**src/rtl/counter_pkg.sv**
```systemverilog
// counter_pkg: shared defaults and mode encoding for the timer/counter blocks.
package counter_pkg;
    localparam int DEF_WIDTH      = 8;
    localparam int DEF_PRESCALE_W = 4;
    typedef enum logic {CNT_WRAP, CNT_SAT} cnt_mode_e;
endpackage

```
**src/rtl/tick_prescaler.sv**
```systemverilog
// tick_prescaler: divides enabled cycles by (prescale+1) into a one-cycle step tick.
module tick_prescaler
    import counter_pkg::*;
#(
    parameter int PRESCALE_W = DEF_PRESCALE_W
) (
    input  logic                  clk,
    input  logic                  reset,
    input  logic                  en,
    input  logic                  load,
    input  logic [PRESCALE_W-1:0] prescale,
    output logic                  tick
);
    logic [PRESCALE_W-1:0] pre_cnt_q, pre_cnt_d;

    // A load restarts the period so the step after a load is a full period away.
    always_comb begin
        tick      = en && (pre_cnt_q == prescale);
        pre_cnt_d = (load || tick) ? '0 : en ? pre_cnt_q + 1'b1 : pre_cnt_q;
    end

    always_ff @(posedge clk or posedge reset) begin
        if (reset) pre_cnt_q <= '0;
        else       pre_cnt_q <= pre_cnt_d;
    end
endmodule

```
**src/rtl/updown_mod_counter.sv**
```systemverilog
// updown_mod_counter: prescaled up/down counter bounded by 0..limit with wrap or
// saturate at the bounds, synchronous load, terminal-count pulse and sticky overflow.
module updown_mod_counter
    import counter_pkg::*;
#(
    parameter int WIDTH      = DEF_WIDTH,
    parameter int PRESCALE_W = DEF_PRESCALE_W
) (
    input  logic                  clk,
    input  logic                  reset,
    input  logic                  en,
    input  logic                  up,
    input  logic                  sat_mode,
    input  logic [WIDTH-1:0]      limit,
    input  logic [PRESCALE_W-1:0] prescale,
    input  logic                  load,
    input  logic [WIDTH-1:0]      load_val,
    input  logic                  clr_ovf,
    output logic [WIDTH-1:0]      count,
    output logic                  tc,
    output logic                  ovf
);
    logic             tick, bound;
    cnt_mode_e        mode;
    logic [WIDTH-1:0] step_val;
    logic [WIDTH-1:0] count_q, count_d;
    logic             tc_q, tc_d, ovf_q, ovf_d;

    tick_prescaler #(.PRESCALE_W(PRESCALE_W)) u_pre (
        .clk      (clk),
        .reset    (reset),
        .en       (en),
        .load     (load),
        .prescale (prescale),
        .tick     (tick)
    );

    // Up uses >= so a count left above a lowered limit is treated as at the bound.
    always_comb begin
        mode     = sat_mode ? CNT_SAT : CNT_WRAP;
        bound    = up ? (count_q >= limit) : (count_q == '0);
        step_val = !bound ? (up ? count_q + 1'b1 : count_q - 1'b1)
                 : (mode == CNT_SAT) ? (up ? limit : '0)
                 : (up ? '0 : limit);
        count_d  = load ? ((load_val > limit) ? limit : load_val) : tick ? step_val : count_q;
        tc_d     = !load && tick && bound;
        ovf_d    = tc_d || (ovf_q && !clr_ovf);
    end

    always_ff @(posedge clk or posedge reset) begin
        if (reset) begin
            count_q <= '0;
            tc_q    <= 1'b0;
            ovf_q   <= 1'b0;
        end else begin
            count_q <= count_d;
            tc_q    <= tc_d;
            ovf_q   <= ovf_d;
        end
    end

    assign count = count_q;
    assign tc    = tc_q;
    assign ovf   = ovf_q;
endmodule
```
**config.mk**
```make
export PLATFORM = ihp-sg13g2
export DESIGN_NAME = updown_mod_counter
export DESIGN_NICKNAME = d
export VERILOG_FILES = /design/src/rtl/counter_pkg.sv /design/src/rtl/tick_prescaler.sv /design/src/rtl/updown_mod_counter.sv
export SDC_FILE = /design/constraint.sdc
export NUM_CORES = 1
export LEC_CHECK = 0
export ABC_AREA = 1
export BUFFER_PORTS_ARGS = -buffer_cell sg13g2_buf_2
export CAP_MARGIN = 20
export CORE_MARGIN = 18
export CORE_UTILIZATION = 60
export DETAILED_ROUTE_END_ITERATION = 10
export PLACE_DENSITY = 0.87
export SYNTH_ARGS = -nofsm -noshare
export SYNTH_HDL_FRONTEND = slang
export SYNTH_SLANG_ARGS = --single-unit
```
**constraint.sdc**
```tcl
create_clock -name clk -period 2.3 [get_ports clk]
set_input_delay 0.115 -clock clk [delete_from_list [all_inputs] [get_ports clk]]
set_output_delay 0.115 -clock clk [all_outputs]
set_load 0.01 [all_outputs]
```
---- After elaboration in Yosys (flattened, before gate mapping) ----
Index checks and enable logic that the tools add are counted.
word-level totals
  bits in read-only memories .............. 0
  register bits after elaboration ......... 14
  memories kept ........................... 0
  memory bits (writable) .................. 0
  word-level logic and storage cells ...... 33
  output and inout bits ................... 10
  bits in latches ......................... 0
  input bits .............................. 27
operators by class
  reductions and logical operators ........ 11
  add/sub/neg operators ................... 3
  equality and inequality tests ........... 1
  multipliers ............................. 0
  order comparisons ....................... 2
  bitwise operators ....................... 0
  multiplexer cells ....................... 12
  shift-type cells ........................ 0
  div/mod/pow operators ................... 0
operators by type and width
  cell                                                                number
  8-bit two-way mux                                                   8
  8-bit by 1-bit adder with 8-bit output, second input constant       1
  8-bit greater-or-equal comparator                                   1
  8-bit greater-than comparator                                       1
  8-bit logical NOT                                                   1
  4-bit two-way mux                                                   2
  8-bit by 1-bit subtractor with 8-bit output, second input constant  1
  4-bit by 1-bit adder with 4-bit output, second input constant       1
  4-bit == test                                                       1
  1-bit logical AND                                                   4
  2-bit nonzero test                                                  2
  1-bit logical NOT                                                   2
  1-bit logical OR                                                    2
  1-bit two-way mux                                                   2

---- Depth between registers and ports, before layout ----
Gate-level depths: netlist of the first run.
  depth after elaboration ................. 5
  gate-level depth with buffers ........... 17
  depth with buffers taken out ............ 17

---- By module ----
From an unflattened synthesis of the first run, not the netlist that was laid out.
second synthesis, totals
  cells, all modules ...................... 262
  area total of the unflattened synthesis .. 2892.0 sq um
by module, submodules not included
  module              cells an instance  area each (sq um)  times used  sequential area each (sq um)
  updown_mod_counter  229                2416.6             1           489.9
  tick_prescaler      33                 475.4              1           196.0

---- Worst setup path before layout of the first run ----
Ideal clock, no wire load.
  path kind ............................... register -> register
  start point ............................. register count_q[1] (netlist: count[1])
  end point ............................... register count_q[3] (netlist: count[3])
  library setup time ...................... 120 ps
  buffers on the path ..................... 0
  period minus slack after synthesis ...... 1152 ps
  arrival ................................. 1033 ps
  data required time ...................... 2180 ps
  path slack .............................. 1148 ps
  stages on the path, launching flop included .. 17
  path through ............................ dfrbpq_1 inv_1 nor2_1 nor2_1 nand2_1 nand2_1 nand2_1 nand2_1 nand2_1 nand2_1 nand2_1 nand2_2 nand2_2 inv_2 a21oi_1 nand2b_1 nand2_1
on the way
  word-level cells in the longest chain between the ends .. 5
  elaborated cells on any way between the ends .. 9
  classes of those cells .................. 2 x add/sub; 1 x order compare; 5 x mux; 1 x reduce/logical
RTL lines
  what                                                                       RTL line                                            text
  from (decl)                                                                updown_mod_counter.sv:26                            logic [WIDTH-1:0] count_q, count_d;
  from (signal assigned)                                                     updown_mod_counter.sv:56                            count_q <= count_d;
  8-bit by 1-bit subtractor with 8-bit output, or another cell as far along  updown_mod_counter.sv:42                            step_val = !bound ? (up ? count_q + 1'b1 : count_q - 1'b1)
  8-bit two-way mux / 1-bit two-way mux (equally long branches)              updown_mod_counter.sv:42, updown_mod_counter.sv:41
  8-bit two-way mux *                                                        updown_mod_counter.sv:42
  8-bit two-way mux * (2 in a row)                                           updown_mod_counter.sv:45                            count_d = load ? ((load_val > limit) ? limit : load_val) : tick ? step_val : count_q;
Mark *: on every way between the ends. The rest lies on a longest branch, timed or not. The select of a mux whose other input is x is not followed.
A chain may end at the register's enable or synchronous reset.

---- Final worst setup path of the first run ----
  start point ............................. register count_q[3] (netlist: count[3])
  end point ............................... register count_q[3] (netlist: count[3])
The elaborated chain is that of the path after synthesis.

==> results of run 1 <==
## power breakdown
| group | switching, mW | internal [mW] |
|---|---|---|
| combinational | 0.150 | 0.115 |
| clock | 0.0494 | 0.0264 |
| sequential | 0.0286 | 0.358 |
| total | 0.228 | 0.499 |
## synthesized netlist by cell type
| cell type | instances |
|---|---|
| buf_4 | 1 |
| nand3_1 | 19 |
| buf_2 | 1 |
| nand4_1 | 3 |
| and2_1 | 1 |
| inv_1 | 32 |
| nand2_2 | 5 |
| nor4_1 | 2 |
| nand2b_1 | 7 |
| dfrbpq_1 | 14 |
| nand2b_2 | 1 |
| a21oi_1 | 15 |
| xnor2_1 | 13 |
| nand2_1 | 53 |
| nor2_1 | 35 |
| nor2b_1 | 9 |
| nor4_2 | 1 |
| buf_1 | 1 |
| xor2_1 | 3 |
| nor3_1 | 9 |
| o21ai_1 | 11 |
| inv_2 | 1 |
| a22oi_1 | 5 |
## flip-flops by register name, indices dropped and copies added (netlist names)
signal           flops
count                8
u_pre.pre_cnt_q      4
ovf                  1
tc                   1
## path summary, 6_finish.rpt
kind                                from        to  slack, ns  depth (start not counted)
worst max-delay path            count[3]  count[3]       0.82                         15
min in group asynchronous          reset       ovf       0.29                          2
worst min-delay path             clr_ovf       ovf       0.12                          3
worst max register to register  count[3]  count[3]       0.82                         15
max in group asynchronous          reset  count[4]       1.71                          3
worst min register to register       ovf       ovf       0.30                          2
## placed cells by master, fill, tap and decap left out, types with 9 or more instances in the layout
cell      count
buf_2        39
nor2_1       35
inv_1        32
nor2b_1       9
nor3_1        9
xnor2_1      13
dfrbpq_1     14
nand3_1      19
nand2_1      53
o21ai_1      11
a21oi_1      15
## cell type report
type / instances / area (um^2) / area share, %
clock buffers: 3 / 27.2 / 0.916
multi-input cells: 192 / 1710 / 57.7
inverters: 33 / 181 / 6.11
repair buffers: 41 / 363 / 12.2
flip-flops and latches: 14 / 686 / 23.1
## cells by family after synthesis
kind of cell	synth area share (%)
xor gates and xnor gates	8.89
buffers and inverters	8.13
AOI/OAI and AO/OA	11.1
and+or+nand+nor	45.6
DFF	26.3
## per-stage QoR
step | setup slack (ns) | cell area [um^2] | util (%) | std cells
floorplan | 1.15 | 2610 | - | 242
global placement | 0.853 | 2940 | 70.2 | 280
detailed placement | 0.858 | 2940 | 70.2 | 280
CTS | 0.830 | 2970 | 70.8 | 283
global route | 0.652 | 2970 | 70.8 | 283
finish | 0.819 | 2970 | 70.8 | 283
## layer usage
layer / vias to the layer above / wire [um] / GRT usage [%]
Metal5: - / 0 / 0
Metal2: 742 / 3050 / 21.5
Metal1: 869 / - / -
Metal3: 54 / 2450 / 11.8
Metal4: 0 / 258 / 0
## worst max-delay path: cells and delay by family (launching register included)
| kind | cells | cell delay (ns) |
|---|---|---|
| simple gates | 10 | 0.60 |
| buf+inv | 3 | 0.35 |
| flops | 1 | 0.26 |
| compound gates | 2 | 0.18 |
==> qor.csv, run 1 <==
metric,value,unit
cts_buffer_depth,2,
critPathMaxFanout,5,
postSynthCellCount,242,
wire_per_inst,20.3,um
die-height,102,um
portBuffers,36,
status,"finished, final reports clean",
drtAntennaViolNets,0,
p_leak,85.1,nW
cts-hold-fix-buffers,0,
finalCritPeriodShare,64.4,%
yosysSeqAreaShare,26.3,%
cp_cell_sequence,inv_1 -> a22oi_1 -> nand2_1 -> nand2_1 -> nand2_1 -> nand2_1 -> nand2_1 -> nand2_1 -> nand2_2 -> nand2_2 -> buf_1 -> inv_2 -> a21oi_1 -> nand2b_1 -> nand2_1,
cts_tree,done,
drt_iter0_drc,216,
io_pins,37,
power_density,245,mW/mm^2
drv_cap,0,
fin_setup_tns,0,ns
hold_viol,0,
cts.root.buffer_cell,buf_2,
synth_area,0.00261,mm^2
post_cts.repair.setup_buffers,0,
grt_pass1_wl,9.68,mm
h-tree-depth,1,
grt.overflow.total,0,
finalSetupViolations,0,
yosys.area.top_type_share,26.3,%
cp_data_required_time,2.38,ns
grt_max_degree,9,
tap_cells,0,
rows,17,
fmax,0.675,GHz
hold_ws,0.118,ns
start_util,62.3,%
cp.arrival,1.56,ns
ys_ff_latch,14,
die-width,102,um
cts.clk_slew.worst_paths,0.08,ns
nets,312,
post_drt_via_cell_ratio,5.88,
place_congestion,0.487,
drive_gt1_share,16.6,%
netlist-cell-type-count,23,
ys_warn_count,1,
critPathKind,reg -> reg,
drcViolationCount,0,
grt_pass1_vias,1669,
syn_area_per_cell,10.8,um^2
crit_path_end_kind,flop,
core,0.00419,mm^2
antenna_found_initial,0,
synth_area_leaders,"dfrbpq_1 26%, nand2_1 15%, nor2_1 9.7%, xnor2_1 7.2%, inv_1 6.7%",
period_minus_slack,1.48,ns
clock_latency,0.18,ns
cts_resized,0,
place_hpwl,4.86,mm
cts.sinks,14,
fill_cells,248,
yosys.area.top_type,dfrbpq_1,
critPathMostFrequentCell,nand2_1,
wl,5.75,mm
cts_made_buffers,3,
cpPeakStageDelay,0.26,ns
die_area,0.0104,mm^2
grt_setup_unrepaired,no,
grtUsageTotal,7.98,%
power,0.727,mW
irDropWorstVdd,2.83,mV
worstMarginPinSlew,0.326,ns
fin_skew,0.00725,ns
drv_fanout,0,
area_growth,13.8,%
startpoint_type,flop,
min_path_type,in -> reg,
slew_headroom,87.0,%
vias,1665,
crit_slowest_cell,dfrbpq_1,
diodes,0,
syn-num-nets,269,
slew_viol_final,0,
first_pass_iters,4,
(Power assumes the default switching activity.)
==> run 2, diff against run 1 <==
Settings changed: CORE_UTILIZATION 60 to 56, PLACE_DENSITY 0.87 to 0.82.
Clock period 2.3 ns to 1.4 ns, I/O delays scaled along.
==> run 2 against run 1 <==
  * Combinational power rose by 92%
  * Critical path depth increased by 1
  * Sequential power grew 61%
  * Design area increased by 6.3%
  * Non-clock buffer count grew 17
  * Cell count is 6.0% higher
  * Register-to-register slack got worse by 0.70 ns
  * Sequential share of layout area fell by 1.3 points
  * Critical path type unchanged
==> qor.csv, run 2 (synthesized netlist as in run 1, its figures left out) <==
metric,value,unit,change
grt_max_degree,9,,unchanged
slew_viol_final,0,,unchanged
fin_skew,0.00745,ns,was 0.00725 ns
placed_area,0.00303,mm^2,was 0.00294 mm^2
grt_pass1_wl,9.71,mm,was 9.68 mm
cts_made_buffers,3,,unchanged
tap_cells,0,,unchanged
portBuffers,36,,unchanged
setup_ws,0.116,ns,was 0.819 ns
place_congestion,0.472,,was 0.487
cts.clk_slew.worst_paths,0.09,ns,was 0.08 ns
die_area,0.0109,mm^2,was 0.0104 mm^2
startpoint_type,flop,,unchanged
hold_viol,0,,unchanged
crit_slowest_cell,dfrbpq_2,,was dfrbpq_1
finalCritPeriodShare,91.7,%,was 64.4%
critical-path-top-delay-family,simple AND/OR/NAND/NOR gates,,unchanged
clock_latency,0.19,ns,was 0.18 ns
critPathKind,reg -> reg,,unchanged
hold_ws,0.0668,ns,was 0.118 ns
drv_fanout,0,,unchanged
place_hpwl,4.93,mm,was 4.86 mm
h-tree-depth,1,,unchanged
irDropWorstVdd,4.23,mV,was 2.83 mV
cts.root.buffer_cell,buf_2,,unchanged
final_cell_mix,"47 x nand2_1, 42 x buf_2, 33 x nor2_1, 29 x inv_1, 19 x nand3_1",,"was 53 x nand2_1, 39 x buf_2, 35 x nor2_1, 32 x inv_1, 19 x nand3_1"
seq_area,689,um^2,was 686 um^2
drv_cap,0,,unchanged
multiInputGateArea,0.00175,mm^2,was 0.00171 mm^2
startpoint,count[1],,was count[3]
power,1.26,mW,was 0.727 mW
hp-start,clr_ovf,,unchanged
grt_pass1_vias,1701,,was 1669
min_path_type,in -> reg,,unchanged
worst-path-buf-inv,2,,was 3
largest_reg_flops,8,,unchanged
status,"finished, final reports clean",,unchanged
fin_cells,300,,was 283
drt_iter0_drc,109,,was 216
grt.overflow.total,0,,unchanged
power_density,399,mW/mm^2,was 245 mW/mm^2
worstMarginPinSlew,0.392,ns,was 0.326 ns
nets,329,,was 312
rows,17,,unchanged
drive_gt1_share,21.7,%,was 16.6%
cp.arrival,1.36,ns,was 1.56 ns
cts_tree,done,,unchanged
cts-hold-fix-buffers,0,,unchanged
r2r_cells,16,,was 15
critical_path_depth,16,,was 15
p_leak,87.1,nW,was 85.1 nW
finalSetupViolations,0,,unchanged
drtAntennaViolNets,0,,unchanged
cp_cell_sequence,inv_2 -> nor2_1 -> nor2_2 -> nand2_2 -> nand2_2 -> nand2_2 -> nand2_1 -> nand2_1 -> nand2_1 -> nand2_2 -> nand2_2 -> nand2_2 -> buf_1 -> nand2_1 -> nand3_1 -> a21oi_1,,was inv_1 -> a22oi_1 -> nand2_1 -> nand2_1 -> nand2_1 -> nand2_1 -> nand2_1 -> nand2_1 -> nand2_2 -> nand2_2 -> buf_1 -> inv_2 -> a21oi_1 -> nand2b_1 -> nand2_1
critPathMostFrequentCell,nand2_2,,was nand2_1
cp_data_required_time,1.47,ns,was 2.38 ns
layout_commonest_cell,nand2_1,,unchanged
post-place-ws,0.0725,ns,was 0.858 ns
area_growth,21.0,%,was 13.8%
die-width,104,um,was 102 um
core,0.00435,mm^2,was 0.00419 mm^2
r2r-start,count[1],,was count[3]
die-height,104,um,was 102 um
post_drt_via_cell_ratio,5.73,,was 5.88
slew_headroom,84.4,%,was 87.0%
cpPeakStageDelay,0.21,ns,was 0.26 ns
grtUsageTotal,7.96,%,was 7.98%
first_pass_iters,4,,unchanged
period_minus_slack,1.28,ns,was 1.48 ns
dp_cells,291,,was 280
fmax,0.779,GHz,was 0.675 GHz
crit_path_end_kind,flop,,unchanged
wl,6.22,mm,was 5.75 mm
io_pins,37,,unchanged
diodes,0,,unchanged
drcViolationCount,0,,unchanged
vias,1720,,was 1665
antenna_found_initial,0,,unchanged
fill_cells,240,,was 248
cts_buffer_depth,2,,unchanged
critPathMaxFanout,8,,was 5
start_util,60.1,%,was 62.3%
stdcell_area,0.00316,mm^2,was 0.00297 mm^2
wire_per_inst,20.7,um,was 20.3 um
hold_depth,3,,unchanged
cts.sinks,14,,unchanged
## run 2: changes by cell type in the layout (fill, tap and decap cells not counted), moves of 2 or more
cell | previous run | this run
nand2_1 | 53 | 47
buf_1 | 5 | 18
nor2_1 | 35 | 33
inv_1 | 32 | 29
nand2_2 | 5 | 11
nor2_2 | 0 | 2
inv_2 | 1 | 3
dfrbpq_2 | 0 | 2
buf_2 | 39 | 42
dfrbpq_1 | 14 | 12
## run 2: worst paths after layout
kind	end	slack [ns]
min in group asynchronous	count[1]	0.21
setup reg to reg	count[1]	0.12
max in group asynchronous	u_pre.pre_cnt_q[3]	0.95
setup / recovery	count[1]	0.12
hold reg to reg	ovf	0.30
hold / removal	ovf	0.07
## run 2: final cells by class
type	instances	area share, %
sequential	14	21.8
inverter	33	6.03
multi-input combinational	192	55.5
clock buffer	3	0.861
timing repair buffer	58	15.8
## run 2: worst min-delay path, delay by kind of cell
family	cells	cell delay, ns
AND/OR/NAND/NOR	1	0.06
buffers and inverters	1	0.05
AO/OA/AOI/OAI	1	0.04
## run 2: routing by layer
layer   wire, um  track usage, %
Metal2      3060            19.4
Metal3      2800            12.8
Metal4       353           0.540
Metal5         0               0
## run 2: timing repair
action | CTS | global route
endpoints found under the setup margin | 0 | 7
setup buffers | 0 | 6
resized for setup | 0 | 19
hold endpoints to repair | 0 | 0
## run 2: through the flow
| stage | util, % | setup TNS, ns |
|---|---|---|
| global route | 72.7 | -0.00503 |
| detailed placement | 69.6 | 0 |
| CTS | 70.2 | 0 |
| global placement | 69.6 | 0 |
| finish | 72.7 | 0 |
| floorplan | - | 0 |
## run 2: power breakdown
group	internal (mW)	switching, mW
sequential	0.589	0.0318
clock	0.0435	0.0881
combinational	0.218	0.291
==> run 3, diff against run 2 <==
Settings changed: GPL_ROUTABILITY_DRIVEN set to 0, MAX_ROUTING_LAYER set to Metal4.
==> run 3 against run 2 <==
  * Setup slack lost 0.013 ns
  * Clock-buffer cell count is the same
  * Fmax shrank 1.0%
  * Utilization is the same
  * Routed wire length grew 0.19%
  * Critical endpoint unchanged
  * Hold slack lost 0.0027 ns
==> qor.csv, run 3 (synthesized netlist as in run 1, its figures left out) <==
metric,value,unit,change
drcViolationCount,0,,unchanged
place_hpwl,4.93,mm,unchanged
grt_max_degree,9,,unchanged
switching_share,32.7,%,was 32.6%
grtUsageTotal,11.1,%,was 7.96%
antenna_found_initial,0,,unchanged
dp_cells,291,,unchanged
area_growth,21.0,%,unchanged
slew_viol_final,0,,unchanged
grt_pass1_vias,1721,,was 1701
startpoint_type,flop,,unchanged
io_pins,37,,unchanged
finalSetupViolations,0,,unchanged
r2r-start,count[1],,unchanged
clock_latency,0.19,ns,about the same
fin_skew,0.00409,ns,was 0.00745 ns
rr_endpoint,count[1],,unchanged
drv_fanout,0,,unchanged
critPathMaxFanout,8,,unchanged
drv_cap,0,,unchanged
hold_viol,0,,unchanged
post_drt_via_cell_ratio,5.77,,was 5.73
vias,1730,,was 1720
tap_cells,0,,unchanged
r2r_slack,0.10,ns,was 0.12 ns
cp_data_required_time,1.47,ns,about the same
cts.root.buffer_cell,buf_2,,unchanged
period_minus_slack,1.30,ns,was 1.28 ns
fmax,0.770,GHz,was 0.779 GHz
post-place-ws,0.0725,ns,unchanged
drive_gt1_share,21.7,%,unchanged
cts_tree,done,,unchanged
die-height,104,um,unchanged
cts-hold-fix-buffers,0,,unchanged
cts.clk_slew.worst_paths,0.09,ns,about the same
min_path_type,in -> reg,,unchanged
finalCritPeriodShare,92.7,%,was 91.7%
wire_per_inst,20.8,um,was 20.7 um
first_pass_iters,4,,unchanged
cts_buffer_depth,2,,unchanged
slew_headroom,84.6,%,was 84.4%
min_to,ovf,,unchanged
switchingPower,0.414,mW,was 0.411 mW
crit_path_end_kind,flop,,unchanged
power,1.26,mW,about the same
wl,6.23,mm,was 6.22 mm
final_cell_mix,"47 x nand2_1, 42 x buf_2, 33 x nor2_1, 29 x inv_1, 19 x nand3_1",,unchanged
irDropWorstVdd,4.34,mV,was 4.23 mV
critPathKind,reg -> reg,,unchanged
hold_depth,3,,unchanged
cp.arrival,1.37,ns,was 1.36 ns
grt.overflow.total,0,,unchanged
wl_metal2,3.08,mm,was 3.06 mm
core,0.00435,mm^2,unchanged
drtAntennaViolNets,0,,unchanged
wl_metal4,405,um,was 353 um
r2r_cells,16,,unchanged
nets,329,,unchanged
grt_pass1_wl,9.73,mm,was 9.71 mm
p_leak,87.1,nW,unchanged
hp-start,clr_ovf,,unchanged
start_util,60.1,%,unchanged
cts_made_buffers,3,,unchanged
status,"finished, final reports clean",,unchanged
die-width,104,um,unchanged
p_int,0.851,mW,was 0.850 mW
cts.sinks,14,,unchanged
seqPwrFrac,49.1,%,was 49.2%
h-tree-depth,1,,unchanged
wl_metal3,2.75,mm,was 2.80 mm
pwr-share-comb,40.4,%,was 40.3%
setup_ws,0.102,ns,was 0.116 ns
power_density,400,mW/mm^2,was 399 mW/mm^2
fin_cells,300,,unchanged
layout_commonest_cell,nand2_1,,unchanged
power_frac_clock,10.5,%,was 10.4%
drt_iter0_drc,135,,was 109
worstMarginPinSlew,0.387,ns,was 0.392 ns
die_area,0.0109,mm^2,unchanged
portBuffers,36,,unchanged
diodes,0,,unchanged
largest_reg_flops,8,,unchanged
rows,17,,unchanged
[run 3: cell counts in the layout (fill, tap and decap cells not counted)]
Identical to the previous run, type by type.
[run 3: routing by layer]
| metal | part of all wire, % | up-vias | track usage (%) |
|---|---|---|---|
| Metal5 | 0 | - | - |
| Metal4 | 6.5 | 0 | 0.540 |
| Metal3 | 44 | 62 | 12.8 |
| Metal2 | 49 | 765 | 19.4 |
| Metal1 | - | 903 | - |
[run 3: layout make-up]
type	count	area, um^2
repair buffers	58	499
inverters	33	191
flip-flops and latches	14	689
multi-input cells	192	1750
clock buffers	3	27.2
fillers	240	1190
[run 3: worst max-delay path by stage]
| stage | startpoint | to | depth (start not counted) |
|---|---|---|---|
| after floorplan | count[1] | count[3] | 16 |
| after global placement | limit[7] | count[5] | 12 |
| after detailed placement | limit[7] | count[5] | 12 |
| after CTS | count[1] | count[6] | 12 |
| after global routing | count[1] | count[6] | 12 |
| final | count[1] | count[1] | 16 |
[run 3: what timing repair did]
item,CTS,global route
endpoints found under the setup margin,0,7
gates resized for setup,0,19
setup buffers,0,6
[run 3: metrics by stage]
step           instance area [um^2]  hold WS [ns]  TNS (ns)  util [%]
3_3_place_gp                   3030         0.261         0      69.6
3_5_place_dp                   3030         0.263         0      69.6
5_1_grt                        3160        0.0725  -0.00501      72.7
6_report                       3160        0.0641         0      72.7
2_1_floorplan                  2610         0.187         0         -
4_1_cts                        3050        0.0659         0      70.2
[run 3: power by group through the flow]
| stage | sequential (mW) | combinational [mW] | clock [mW] |
|---|---|---|---|
| after floorplan | 0.639 | 0.293 | 0 |
| after global placement | 0.626 | 0.463 | 0 |
| after detailed placement | 0.628 | 0.465 | 0 |
| after CTS | 0.616 | 0.472 | 0.132 |
| after global routing | 0.624 | 0.565 | 0.146 |
| final | 0.621 | 0.511 | 0.132 |
[run 3: worst max-delay path, stage by stage (launching register included)]
cell      delay, ns
dfrbpq_2       0.21
inv_2          0.05
nor2_1         0.05
nor2_2         0.06
nand2_2        0.05
nand2_2        0.04
nand2_2        0.05
nand2_1        0.04
nand2_1        0.05
nand2_1        0.05
nand2_2        0.05
nand2_2        0.04
nand2_2        0.14
buf_1          0.11
nand2_1        0.04
nand3_1        0.09
a21oi_1        0.08
